===== src/rtl/ritc_train_pkg.sv =====
// Shared types and constants for the RITC training-pattern monitor.
// Holds the FSM encoding, channel geometry and the nibble rotation helper.
package ritc_train_pkg;

  localparam int NUM_LINES = 12;
  localparam int DESER     = 4;
  localparam int NUM_CH    = 6;
  localparam int WORD_W    = NUM_LINES * DESER;

  localparam logic [DESER-1:0] DEF_PATTERN = 4'b1100;

  typedef enum logic [1:0] {
    IDLE = 2'd0,
    FILL = 2'd1,
    RUN  = 2'd2,
    DONE = 2'd3
  } state_e;

  // Rotate right by r bit positions within one nibble.
  function automatic logic [DESER-1:0] rot(
    input logic [DESER-1:0] p,
    input int unsigned      r
  );
    logic [2*DESER-1:0] d;
    d = {p, p} >> r;
    return d[DESER-1:0];
  endfunction

endpackage


===== src/rtl/ritc_line_matcher.sv =====
// Combinational compare of one bit-line nibble against all four
// rotations of the training pattern, plus a nominal-alignment mismatch.
module ritc_line_matcher
  import ritc_train_pkg::*;
(
  input  logic [DESER-1:0] nibble_i,
  input  logic [DESER-1:0] pattern_i,
  output logic [DESER-1:0] rot_match_o,
  output logic             mismatch_o
);

  for (genvar r = 0; r < DESER; r++) begin : g_rot
    assign rot_match_o[r] = (nibble_i == rot(pattern_i, r));
  end

  assign mismatch_o = (nibble_i != pattern_i);

endmodule


===== src/rtl/ritc_train_monitor.sv =====
// Training-pattern monitor: muxes one channel into a register, then
// accumulates per-line rotation matches and a saturating error count.
module ritc_train_monitor
  import ritc_train_pkg::*;
#(
  parameter logic [3:0] TRAIN_PATTERN = DEF_PATTERN,
  parameter int         WIN_BITS      = 16
) (
  input  logic                SYSCLK,
  input  logic                rst_i,
  input  logic [WORD_W-1:0]   CH0_IN,
  input  logic [WORD_W-1:0]   CH1_IN,
  input  logic [WORD_W-1:0]   CH2_IN,
  input  logic [WORD_W-1:0]   CH3_IN,
  input  logic [WORD_W-1:0]   CH4_IN,
  input  logic [WORD_W-1:0]   CH5_IN,
  input  logic [2:0]          ch_sel_i,
  input  logic [WIN_BITS-1:0] window_i,
  input  logic                start_i,
  output logic                busy_o,
  output logic                done_o,
  output logic [WORD_W-1:0]   match_o,
  output logic [WIN_BITS-1:0] err_cnt_o
);

  state_e              state_q, state_d;
  logic [2:0]          sel_q, sel_d;
  logic [WIN_BITS-1:0] win_q, win_d;
  logic [WIN_BITS-1:0] cnt_q, cnt_d;
  logic [WIN_BITS-1:0] err_q, err_d;
  logic [WIN_BITS-1:0] eout_q, eout_d;
  logic [WORD_W-1:0]   word_q, word_d;
  logic [WORD_W-1:0]   acc_q, acc_d;
  logic [WORD_W-1:0]   mout_q, mout_d;
  logic                busy_q, busy_d;
  logic                done_q, done_d;

  logic [WORD_W-1:0]    ch_word;
  logic [WORD_W-1:0]    rot_m;
  logic [NUM_LINES-1:0] mis;
  logic                 any_mis;

  always_comb begin
    case (sel_q)
      3'd0:    ch_word = CH0_IN;
      3'd1:    ch_word = CH1_IN;
      3'd2:    ch_word = CH2_IN;
      3'd3:    ch_word = CH3_IN;
      3'd4:    ch_word = CH4_IN;
      default: ch_word = CH5_IN;
    endcase
  end

  for (genvar i = 0; i < NUM_LINES; i++) begin : g_line
    ritc_line_matcher u_match (
      .nibble_i    (word_q[DESER*i +: DESER]),
      .pattern_i   (TRAIN_PATTERN),
      .rot_match_o (rot_m[DESER*i +: DESER]),
      .mismatch_o  (mis[i])
    );
  end

  assign any_mis = |mis;

  always_comb begin
    state_d = state_q;
    sel_d   = sel_q;
    win_d   = win_q;
    cnt_d   = cnt_q;
    err_d   = err_q;
    eout_d  = eout_q;
    word_d  = word_q;
    acc_d   = acc_q;
    mout_d  = mout_q;
    busy_d  = busy_q;
    done_d  = 1'b0;
    unique case (state_q)
      IDLE: begin
        if (start_i) begin
          sel_d = ch_sel_i;
          win_d = window_i;
          if (window_i == '0) begin
            state_d = DONE;
            done_d  = 1'b1;
            mout_d  = '1;
            eout_d  = '0;
          end else begin
            state_d = FILL;
            busy_d  = 1'b1;
          end
        end
      end
      FILL: begin
        word_d  = ch_word;
        acc_d   = '1;
        err_d   = '0;
        cnt_d   = win_q;
        state_d = RUN;
      end
      RUN: begin
        word_d = ch_word;
        acc_d  = acc_q & rot_m;
        if (any_mis && (err_q != '1)) begin
          err_d = err_q + WIN_BITS'(1);
        end
        cnt_d = cnt_q - WIN_BITS'(1);
        // Publish on the last word so done_o and results coincide.
        if (cnt_q == WIN_BITS'(1)) begin
          state_d = DONE;
          done_d  = 1'b1;
          busy_d  = 1'b0;
          mout_d  = acc_d;
          eout_d  = err_d;
        end
      end
      DONE: begin
        state_d = IDLE;
      end
      default: state_d = IDLE;
    endcase
  end

  always_ff @(posedge SYSCLK or posedge rst_i) begin
    if (rst_i) begin
      state_q <= IDLE;
      sel_q   <= '0;
      win_q   <= '0;
      cnt_q   <= '0;
      err_q   <= '0;
      eout_q  <= '0;
      word_q  <= '0;
      acc_q   <= '0;
      mout_q  <= '0;
      busy_q  <= 1'b0;
      done_q  <= 1'b0;
    end else begin
      state_q <= state_d;
      sel_q   <= sel_d;
      win_q   <= win_d;
      cnt_q   <= cnt_d;
      err_q   <= err_d;
      eout_q  <= eout_d;
      word_q  <= word_d;
      acc_q   <= acc_d;
      mout_q  <= mout_d;
      busy_q  <= busy_d;
      done_q  <= done_d;
    end
  end

  assign busy_o    = busy_q;
  assign done_o    = done_q;
  assign match_o   = mout_q;
  assign err_cnt_o = eout_q;

endmodule


===== config.mk =====
export PLATFORM = asap7
export DESIGN_NAME = ritc_train_monitor
export DESIGN_NICKNAME = d
export VERILOG_FILES = /design/src/rtl/ritc_train_pkg.sv /design/src/rtl/ritc_line_matcher.sv /design/src/rtl/ritc_train_monitor.sv
export SDC_FILE = /design/constraint.sdc
export NUM_CORES = 1
export LEC_CHECK = 0
export ABC_AREA = 1
export BUFFER_PORTS_ARGS = -buffer_cell BUFx2_ASAP7_75t_R
export CELL_PAD_IN_SITES_DETAIL_PLACEMENT = 0
export CELL_PAD_IN_SITES_GLOBAL_PLACEMENT = 1
export CORE_MARGIN = 1
export CORE_UTILIZATION = 42
export CORNER = TC
export CTS_CLUSTER_SIZE = 10
export DETAILED_ROUTE_END_ITERATION = 6
export GPL_TIMING_DRIVEN = 0
export PLACE_DENSITY_LB_ADDON = 0.12
export SLEW_MARGIN = 30
export SYNTH_ARGS = -nofsm -noshare
export SYNTH_HDL_FRONTEND = slang
export SYNTH_SLANG_ARGS = --single-unit

===== constraint.sdc =====
# times in ps, capacitances in fF
create_clock -name SYSCLK -period 770 [get_ports SYSCLK]
set_clock_uncertainty 15 [all_clocks]
set_input_delay 38.5 -clock SYSCLK [delete_from_list [all_inputs] [get_ports SYSCLK]]
set_output_delay 38.5 -clock SYSCLK [all_outputs]
set_load 5 [all_outputs]

==> results of run 1 <==
-- cells in the mapped netlist --
cell type / n
NAND3x1_ASAP7_75t_R: 1
AOI221x1_ASAP7_75t_R: 4
OA22x2_ASAP7_75t_R: 18
NOR2x1_ASAP7_75t_R: 93
AND2x2_ASAP7_75t_R: 68
NOR2x2_ASAP7_75t_R: 2
OA21x2_ASAP7_75t_R: 51
NAND2x2_ASAP7_75t_R: 4
BUFx6f_ASAP7_75t_R: 1
AND4x1_ASAP7_75t_R: 3
TIEHIx1_ASAP7_75t_R: 1
NAND2x1_ASAP7_75t_R: 112
BUFx2_ASAP7_75t_R: 74
OR5x1_ASAP7_75t_R: 9
OR3x1_ASAP7_75t_R: 19
INVx1_ASAP7_75t_R: 177
XOR2x2_ASAP7_75t_R: 4
AOI22x1_ASAP7_75t_R: 7
AND5x1_ASAP7_75t_R: 1
AO22x1_ASAP7_75t_R: 49
AND3x1_ASAP7_75t_R: 21
OR2x2_ASAP7_75t_R: 1
OAI22x1_ASAP7_75t_R: 2
AO21x1_ASAP7_75t_R: 103
BUFx3_ASAP7_75t_R: 7
AOI21x1_ASAP7_75t_R: 187
DFFASRHQNx1_ASAP7_75t_R: 215
AO221x1_ASAP7_75t_R: 49
INVx2_ASAP7_75t_R: 2
INVx3_ASAP7_75t_R: 1
OR4x1_ASAP7_75t_R: 26
OAI21x1_ASAP7_75t_R: 37
-- worst register-to-register path: stages (launching register included) --
cell                     delay, ps
DFFASRHQNx1_ASAP7_75t_R         82
INVx2_ASAP7_75t_R               29
NAND2x2_ASAP7_75t_R             28
NAND2x1_ASAP7_75t_R             51
INVx2_ASAP7_75t_R               32
BUFx3_ASAP7_75t_R               36
BUFx2_ASAP7_75t_R               39
BUFx2_ASAP7_75t_R               51
AOI22x1_ASAP7_75t_R             24
BUFx2_ASAP7_75t_R               22
BUFx2_ASAP7_75t_R               17
BUFx2_ASAP7_75t_R               16
-- power by group through the flow --
stage               combinational [mW]  sequential [mW]  clock (mW)
floorplan                         1.04            0.678           0
detailed placement                1.28            0.698           0
CTS                               1.51            0.692       0.269
global placement                  1.27            0.703           0
finish                            1.51            0.694       0.268
global route                      1.58            0.701       0.280
-- sequential cells by signal (all words and copies together) (netlist names) --
register	count
match_o	48
word_q	48
done_o	1
err_cnt_o	16
win_q	16
acc_q	48
cnt_q	16
state_q	2
busy_o	1
err_q	16
sel_q	3
-- timing repair --
item	4_1_cts	5_1_grt
gates resized for setup	0	0
setup buffers	0	0
hold buffers	360	12
hold endpoints to repair	123	12
-- cells by family after synthesis --
kind of cell | Yosys count | synth area share
other | 1 | 0.000233
AO/OA/AOI/OAI | 507 | 0.313
XOR/XNOR | 4 | 0.00342
flip-flops | 215 | 0.435
buffers and inverters | 262 | 0.0751
AND/OR/NAND/NOR | 360 | 0.174
-- path summary, 6_finish.rpt --
check	end	slack (ps)	startpoint
hold reg to reg	acc_q[19]	43	acc_q[19]
max in group asynchronous	word_q[8]	617	rst_i
setup / recovery	word_q[0]	306	state_q[0]
min in group asynchronous	match_o[28]	11	rst_i
setup reg to reg	word_q[0]	306	state_q[0]
hold / removal	word_q[32]	6	CH2_IN[32]
-- routing by layer --
| layer | global-route usage | share of wire | vias up | routed length [µm] |
|---|---|---|---|---|
| M1 | - | - | 6396 | - |
| M2 | 0.295 | 0.35 | 9494 | 2110 |
| M3 | 0.270 | 0.48 | 1275 | 2890 |
| M4 | 0.0537 | 0.13 | 257 | 760 |
| M5 | 0.0324 | 0.041 | 2 | 244 |
| M6 | 0 | 0 | 0 | 0 |
| M7 | 0 | 0 | - | 0 |
-- metrics by stage --
step | utilization | hold slack [ps] | cell area [µm²] | std cells
4_1_cts | 0.602 | 0.0920 | 263 | 2506
3_3_place_gp | 0.522 | 41.3 | 229 | 2092
6_report | 0.604 | 5.60 | 264 | 2518
3_5_place_dp | 0.527 | 42.3 | 231 | 2098
2_1_floorplan | - | 31.4 | 197 | 1563
5_1_grt | 0.604 | 0.328 | 264 | 2518
-- final cells by class --
class	instances	share of cell area
flip-flops and latches	215	0.308
inverters	180	0.0302
multi-input cells	871	0.348
plain buffers	82	0.0233
clock buffers	48	0.0241
well taps	154	0.0170
tie cells	215	0.0356
repair buffers	753	0.214
==> results.cfg, run 1 <==
[outcome]
status = finished, final reports clean

[worst_setup_path]
cp_data_arrival_time_ps = 528
crit_required_ps = 834
critical-path-slowest-cell = DFFASRHQNx1_ASAP7_75t_R
crit_chain = INVx2 -> NAND2x2 -> NAND2x1 -> INVx2 -> BUFx3 -> BUFx2 -> BUFx2 -> AOI22x1 -> BUFx2 -> BUFx2 -> BUFx2
critPathTopFamily = buffers and inverters
critical_path.max_fanout = 10
worstRegToRegCells = 11
worstPathBufferInverterCount = 8
worst_path_most_repeated_cell = BUFx2_ASAP7_75t_R
end_kind = flop
crit_path_depth = 11
worst_setup_path_start_kind = flop
worst_path_largest_cell_delay_ps = 82
criticalPathCategory = flop to flop

[route]
postRouteWirelength_um = 6000
dr_total_vias = 17424
pre_repair_dr_iteration_count = 4
detail_route.drc_violations = 0
viasPerCell = 6.92
routed_len_inst_um = 2.38
ant_nets = 0
drt_iter0_drc = 309

[synth]
synth.cell_area_um2 = 188
synth-warning-count = 1
yosys.area.top_type = DFFASRHQNx1_ASAP7_75t_R
syn_area_per_cell_um2 = 0.139
ys_seq_elements = 215
synth-seq-area-share = 0.435
synth_cell_types = 32
largest_cells_by_area_after_synthesis = DFFASRHQNx1_ASAP7_75t_R, AOI21x1_ASAP7_75t_R, NAND2x1_ASAP7_75t_R
syn_inst = 1349
synth_top_area_share = 0.435

[floorplan]
floorplan.initialDensity = 0.428
die_height_um = 23.1
die_area_um2 = 535
placement_rows = 77
floorplan.core_area_um2 = 438
top_level_ports = 376
die-width_um = 23.1

[power_and_ir_drop]
post-layout-total-power_mw = 2.47
cellLeakagePower_nw = 188
cellInternalPower_mw = 1.41
seq_power_share = 0.280
power.clock.fraction = 0.108
combinationalPowerShare = 0.611
power_density_nw_per_um2 = 9360
vdd_drop_max_mv = 3.64
p_sw_mw = 1.06
switching_share = 0.429

[cts]
numCtsBuffers = 27
htree_levels = 1
cts_tree = done
clkLatencyLatePin_ps = 101
ctsRootBufferMaster = BUFx4_ASAP7_75t_R
cts_num_sinks = 215
clk_path_buf_depth = 3
path_clk_slew_ps = 16

[sta]
fmax_ghz = 2.16
maxSlewViolCount = 0
setup_violations = 0
finalWorstPathRequiredPeriod_ps = 464
total_negative_slack_for_setup_checks_ps = 0
grt_setup_unrepaired = false
worst-slew-pin-transition_ps = 121
timing.slew.headroom = 0.622
fin_ws_ps = 306
hold_viol = 0
period_utilisation_layout = 0.603

[final_layout]
seqCellArea_um2 = 81.5
layout.cells.most_common = BUFx2_ASAP7_75t_R
num_antenna_cells = 0
most_frequent_cells_in_the_layout = BUFx2_ASAP7_75t_R, DFFASRHQNx1_ASAP7_75t_R, TIEHIx1_ASAP7_75t_R, AOI21x1_ASAP7_75t_R, INVx1_ASAP7_75t_R
fill_cells = 2495
drive_above_1_share = 0.438
design.final.nets = 2655
multiInputGateArea_um2 = 91.9
layout-area-overhead-vs-synth_pct = 40.9

[global_route]
via_count_of_the_first_global_routing_pass = 16056
grt_pass1_wl_um = 8900
largest_net_degree_at_the_start_of_global_routing = 38
grt-ovfl-total = 0
gr-usage-all-layers = 0.133

[worst_hold_path]
min_delay_path_depth = 6
timing.hold.worst.class = input port to flop

[placement]
worst_setup_slack_before_clock_tree_synthesis_ps = 364
port_buffers = 375
post-dp-hpwl_um = 4830
weighted_congestion_at_the_end_of_routability_driven_global_placement = 0.626

[job]
cap_viol_max_count = 0
Note: power is estimated with default switching activity, not from simulation.
==> inputs of run 2 (changes only) <==
Settings changed: ABC_AREA 1 to 0, CORE_UTILIZATION 42 to 39.
Clock period 770 ps to 410 ps, I/O delays scaled along.
==> run 2 against run 1 <==
Against the previous run: synthesized area is 1.1% higher; first-iteration DRC count is 47% higher; sequential power is 41% lower; sequential share of layout area is essentially flat; global-route usage rose by 0.66 points; critical path depth down 2; clock power rose by 140%; via count rose by 4.9%; fmax grew 17%; cell area down 0.12%; die area up 8.1%; largest power group is now the clock network.
==> results.cfg, run 2 <==
[outcome]
status = finished, final reports clean

[power_and_ir_drop]
combinationalPowerShare = 0.147
p_sw_uw = 341
post-layout-total-power_mw = 1.24
power_density_nw_per_um2 = 4710
seq_power_share = 0.329
switching_share = 0.274
vdd_drop_max_mv = 3.65
power.clock.fraction = 0.525
cellInternalPower_uw = 903
cellLeakagePower_nw = 224

[synth]
syn_inst = 1330
synth_top_area_share = 0.430
yosys-top-cells-count = DFFASRHQNx1_ASAP7_75t_R, INVx1_ASAP7_75t_R, OA21x2_ASAP7_75t_R
async_sr_flop_fraction = 1.00
synth.cell_area_um2 = 190
yosysMostFrequentCell = DFFASRHQNx1_ASAP7_75t_R
largest_cells_by_area_after_synthesis = DFFASRHQNx1_ASAP7_75t_R, OA21x2_ASAP7_75t_R, OR4x1_ASAP7_75t_R
ys_seq_elements = 215
dominantRegCellSynth = DFFASRHQNx1_ASAP7_75t_R
yosys.area.top_type = DFFASRHQNx1_ASAP7_75t_R
synth_cell_types = 44
synth-seq-area-share = 0.430
synth-warning-count = 1
syn_area_per_cell_um2 = 0.143

[cts]
ctsRootBufferMaster = BUFx8_ASAP7_75t_R
numCtsBuffers = 25
cts_num_sinks = 215
clkLatencyLatePin_ps = 97
cts_tree = done
path_clk_slew_ps = 11
htree_levels = 1
clk_path_buf_depth = 3
post-cts-setup-buffers = 0

[floorplan]
die_area_um2 = 578
top_level_ports = 376
floorplan.core_area_um2 = 481
die-width_um = 24.1
floorplan.initialDensity = 0.395
placement_rows = 81
die_height_um = 24.1

[placement]
weighted_congestion_at_the_end_of_routability_driven_global_placement = 0.645
post-dp-hpwl_um = 5460
worst_setup_slack_before_clock_tree_synthesis_ps = 28.2
placement.cell_area_um2 = 232
port_buffers = 375

[final_layout]
design.final.nets = 2574
fill_cells = 2705
seqCellArea_um2 = 81.5
final_design_area_no_fill_um2 = 264
multiInputGateArea_um2 = 92.4
most_frequent_cells_in_the_layout = BUFx2_ASAP7_75t_R, DFFASRHQNx1_ASAP7_75t_R, TIEHIx1_ASAP7_75t_R, INVx1_ASAP7_75t_R, OA21x2_ASAP7_75t_R
drive_above_1_share = 0.490
post_layout_util = 0.549
layout.cells.most_common = BUFx2_ASAP7_75t_R
num_antenna_cells = 0
layout-area-overhead-vs-synth_pct = 39.2

[worst_setup_path]
cp_data_arrival_time_ps = 453
worst_path_largest_cell_delay_ps = 74
critical-path-slowest-cell = DFFASRHQNx1_ASAP7_75t_R
criticalPathCategory = flop to flop
worst_path_most_repeated_cell = BUFx2_ASAP7_75t_R
worst_setup_path_start_kind = flop
crit_chain = INVx1 -> AND3x1 -> BUFx2 -> AO32x1 -> BUFx2 -> OR4x1 -> BUFx2 -> OA21x2 -> BUFx2
critical_path.max_fanout = 10
crit_required_ps = 466
end_kind = flop

[sta]
hold_viol = 0
grt_setup_unrepaired = false
fmax_ghz = 2.52
maxSlewViolCount = 0
period_utilisation_layout = 0.969
timing.slew.headroom = 0.622
worst-slew-pin-transition_ps = 121
setup_violations = 0
finalWorstPathRequiredPeriod_ps = 397
fin_ws_ps = 12.8

[global_route]
largest_net_degree_at_the_start_of_global_routing = 66
gr-usage-all-layers = 0.139
via_count_of_the_first_global_routing_pass = 16486
grt_pass1_wl_um = 9970
grt-ovfl-total = 0

[route]
postRouteWirelength_um = 6920
detail_route.drc_violations = 0
viasPerCell = 7.54
dr_total_vias = 18282
pre_repair_dr_iteration_count = 4
drt_iter0_drc = 455
ant_nets = 0
routed_len_inst_um = 2.85

[worst_hold_path]
timing.hold.worst.class = input port to flop

[job]
cap_viol_max_count = 0
## run 2: cell count changes after synthesis, moves of 28 or more
cell | before | now
AOI21x1_ASAP7_75t_R | 187 | 56
OA21x2_ASAP7_75t_R | 51 | 148
NOR2x1_ASAP7_75t_R | 93 | 25
AO32x1_ASAP7_75t_R | 0 | 50
OR4x1_ASAP7_75t_R | 26 | 76
OA211x2_ASAP7_75t_R | 0 | 33
AO21x1_ASAP7_75t_R | 103 | 71
OAI21x1_ASAP7_75t_R | 37 | 9
## run 2: final cells by class
cell class                      instances  share of cell area
Buffer                                104              0.0315
Sequential cell                       215               0.309
Multi-Input combinational cell        840               0.350
Clock buffer                           25              0.0287
Clock inverter                          2             0.00199
Tie cell                              215              0.0356
Tap cell                              162              0.0179
Inverter                              170              0.0287
Timing Repair Buffer                  693               0.197
## run 2: timing repair
item,4_1_cts,5_1_grt
hold endpoints to repair,233,0
endpoints found under the setup margin,0,7
hold buffers,313,0
gates resized for setup,0,2
## run 2: worst paths after layout
check | start | end | slack (ps) | cells after the start
max | sel_q[0] | word_q[11] | 13 | 9
min | CH2_IN[42] | word_q[42] | 5 | 5
max reg2reg | sel_q[0] | word_q[11] | 13 | 9
min reg2reg | acc_q[32] | acc_q[32] | 41 | 1
max in group asynchronous | rst_i | word_q[11] | 266 | 9
min in group asynchronous | rst_i | err_cnt_o[15] | 9 | 7
## run 2: critical path: cells and delay by family (launching register included)
family	cells	cell delay [ps]
compound gates	2	56
simple gates	2	73
buf+inv	5	151
flops	1	74
## run 2: cells by family (layout without fill, tap and decap cells)
group / after synthesis / in the layout / share of synthesized area
and+or+nand+nor: 314 / 314 / 0.158
buffers and inverters: 274 / 994 / 0.0832
AOI/OAI and AO/OA: 513 / 513 / 0.318
xor gates and xnor gates: 13 / 13 / 0.0111
other: 1 / 215 / 0.000231
DFF: 215 / 215 / 0.430
## run 2: layer usage
layer / GRT usage / part of all wire / routed length [µm] / vias to the layer above
M1: - / - / - / 6504
M2: 0.320 / 0.36 / 2460 / 10052
M3: 0.275 / 0.47 / 3240 / 1492
M4: 0.0559 / 0.13 / 934 / 230
M5: 0.0349 / 0.040 / 274 / 2
M6: 0.000528 / 0.00029 / 2 / 2
M7: 0 / 0 / 0 / -
## run 2: power by group through the flow
stage	logic (mW)	registers, mW	clock network, mW
after CTS	0.178	0.409	0.657
final	0.182	0.409	0.653
after floorplan	0.0650	0.416	0
after global placement	0.129	0.418	0
after global routing	0.190	0.409	0.680
after detailed placement	0.134	0.416	0
## run 2: per-stage QoR
stage / instances / TNS, ps / hold WS (ps)
after floorplan: 1544 / 0 / 16.2
final: 2426 / 0 / 4.60
after detailed placement: 2084 / 0 / 22.1
after CTS: 2424 / 0 / 0.202
after global routing: 2426 / 0 / 0.287
after global placement: 2081 / -4327 / 34.3
==> inputs of run 3 (changes only) <==
Settings changed: CORE_ASPECT_RATIO set to 1.5.
==> run 3 against run 2 <==
Against the previous run: cell area barely moved; largest power group unchanged; register-to-register slack worse by 4 ps; via count up 1.5%; fmax down 0.97%; worst setup slack worse by 3.9 ps; first-iteration DRC count grew 8.4%; count of clock-buffer cells in the layout did not move; global-route usage is 0.11 points higher; flip-flop and latch count did not move.
==> results.cfg, run 3 (synthesized netlist as in run 2, its figures left out) <==
[outcome]
status = finished, final reports clean

[global_route]
grt_most_used_layer = M2
globalRoutem2Util = 0.305
via_count_of_the_first_global_routing_pass = 16505
use_m3 = 0.297
gr-usage-all-layers = 0.141
grt-ovfl-total = 0
global_route.usage.m4 = 0.0477
grt_pass1_wl_um = 9990
largest_net_degree_at_the_start_of_global_routing = 78

[route]
routed_len_inst_um = 2.86
dr_total_vias = 18559
detail_route.drc_violations = 0
viasPerCell = 7.55
ant_nets = 0
pre_repair_dr_iteration_count = 4
postRouteWirelength_um = 7020
drt_iter0_drc = 493

[power_and_ir_drop]
power_density_nw_per_um2 = 4670
vdd_drop_max_mv = 4.45
cellLeakagePower_nw = 223

[final_layout]
layout.cells.most_common = BUFx2_ASAP7_75t_R
num_antenna_cells = 0
drive_above_1_share = 0.490
layout-area-overhead-vs-synth_pct = 39.2
design.final.nets = 2569
most_frequent_cells_in_the_layout = BUFx2_ASAP7_75t_R, DFFASRHQNx1_ASAP7_75t_R, TIEHIx1_ASAP7_75t_R, INVx1_ASAP7_75t_R, OA21x2_ASAP7_75t_R
layoutNonFillerInstCount = 2457

[job]
cap_viol_max_count = 0

[worst_setup_path]
crit_chain = BUFx2 -> AND3x1 -> BUFx2 -> AO222x2 -> BUFx2 -> AO221x1 -> BUFx2 -> OA21x2 -> BUFx2
crit_required_ps = 475
criticalPathCategory = flop to flop
critical_path.max_fanout = 10
worst_path_largest_cell_delay_ps = 79
cp_data_arrival_time_ps = 466
worst_path_most_repeated_cell = BUFx2_ASAP7_75t_R
worst_setup_path_start_kind = flop
end_kind = flop
critical-path-slowest-cell = DFFASRHQNx1_ASAP7_75t_R
worstPathBufferInverterCount = 5
regToRegSetupSlack_ps = 9
critPathTopFamily = buffers and inverters

[placement]
port_buffers = 375
post-dp-hpwl_um = 5470
post-place-cells = 2120
weighted_congestion_at_the_end_of_routability_driven_global_placement = 0.624

[cts]
cts_num_sinks = 215
clk_path_buf_depth = 3
numCtsBuffers = 25
post-cts-setup-buffers = 0
htree_levels = 1
clkLatencyLatePin_ps = 95
path_clk_slew_ps = 12
ctsRootBufferMaster = BUFx8_ASAP7_75t_R
cts_tree = done

[sta]
fmax_ghz = 2.49
holdWs_ps = 1.45
worst-slew-pin-transition_ps = 148
maxSlewViolCount = 0
timing.slew.headroom = 0.538
setup_violations = 0
period_utilisation_layout = 0.978
hold_viol = 0
finalWorstPathRequiredPeriod_ps = 401

[floorplan]
floorplan.core_area_um2 = 479
placement_rows = 99
top_level_ports = 376
floorplan.initialDensity = 0.396
die-width_um = 20.0
die_height_um = 29.0
die_area_um2 = 580

[worst_hold_path]
timing.hold.worst.class = input port to flop
-- run 3: changes by cell type in the layout (fill, tap and decap cells not counted) --
cell,delta
INVx2_ASAP7_75t_R,+1
BUFx12f_ASAP7_75t_R,-2
BUFx3_ASAP7_75t_R,-1
INVx1_ASAP7_75t_R,-1
AND3x1_ASAP7_75t_R,-1
AND3x2_ASAP7_75t_R,+1
BUFx2_ASAP7_75t_R,-2
CKINVDCx16_ASAP7_75t_R,-1
INVx8_ASAP7_75t_R,+1
-- run 3: report_power, final --
part | switching, mW | internal, mW | leakage, nW
sequential | 0.00694 | 0.402 | 33.9
combinational | 0.0753 | 0.103 | 176
clock | 0.253 | 0.393 | 12.3
total | 0.335 | 0.898 | 223
-- run 3: final timing paths --
path                                 from           to  cells past startpoint
worst max-delay path             sel_q[0]   word_q[44]                      9
worst min-delay path            CH4_IN[1]    word_q[1]                      5
worst max register to register   sel_q[0]   word_q[44]                      9
worst min register to register  acc_q[28]    acc_q[28]                      1
max in group asynchronous           rst_i   match_o[6]                      8
min in group asynchronous           rst_i  match_o[38]                      7
-- run 3: worst min-delay path, delay by kind of cell --
kind	cells	cell delay (ps)
AOI/OAI and AO/OA	3	70
buffers and inverters	2	33
-- run 3: metrics by stage --
stage / util / total power, mW / setup TNS (ps) / setup WS (ps) / area (µm²)
floorplan: - / 0.481 / 0 / 64.4 / 199
global placement: 0.484 / 0.544 / -4656 / -39.5 / 232
detailed placement: 0.487 / 0.548 / 0 / 23.2 / 234
CTS: 0.549 / 1.23 / 0 / 4.42 / 263
global route: 0.551 / 1.27 / -1.46 / -1.46 / 264
finish: 0.551 / 1.23 / 0 / 8.87 / 264
-- run 3: metal layers --
metal,routed length (µm),share of wire
M2,2400,0.34
M7,0,0
M6,0,0
M5,319,0.045
M4,872,0.12
M3,3430,0.49
-- run 3: layout make-up --
class,instances,area [µm²]
fillers,2690,215
multi-input cells,840,92.4
flip-flops and latches,215,81.5
repair buffers,688,51.2
tie cells,215,9.40
plain buffers,104,8.30
inverters,170,7.60
clock buffers,25,7.58
well taps,198,5.77
clock inverters,2,0.233
-- run 3: repair_timing --
| item | 4_1_cts | 5_1_grt |
|---|---|---|
| hold endpoints to repair | 211 | 7 |
| resized for setup | 0 | 3 |
| endpoints found under the setup margin | 0 | 9 |
| hold buffers | 299 | 11 |
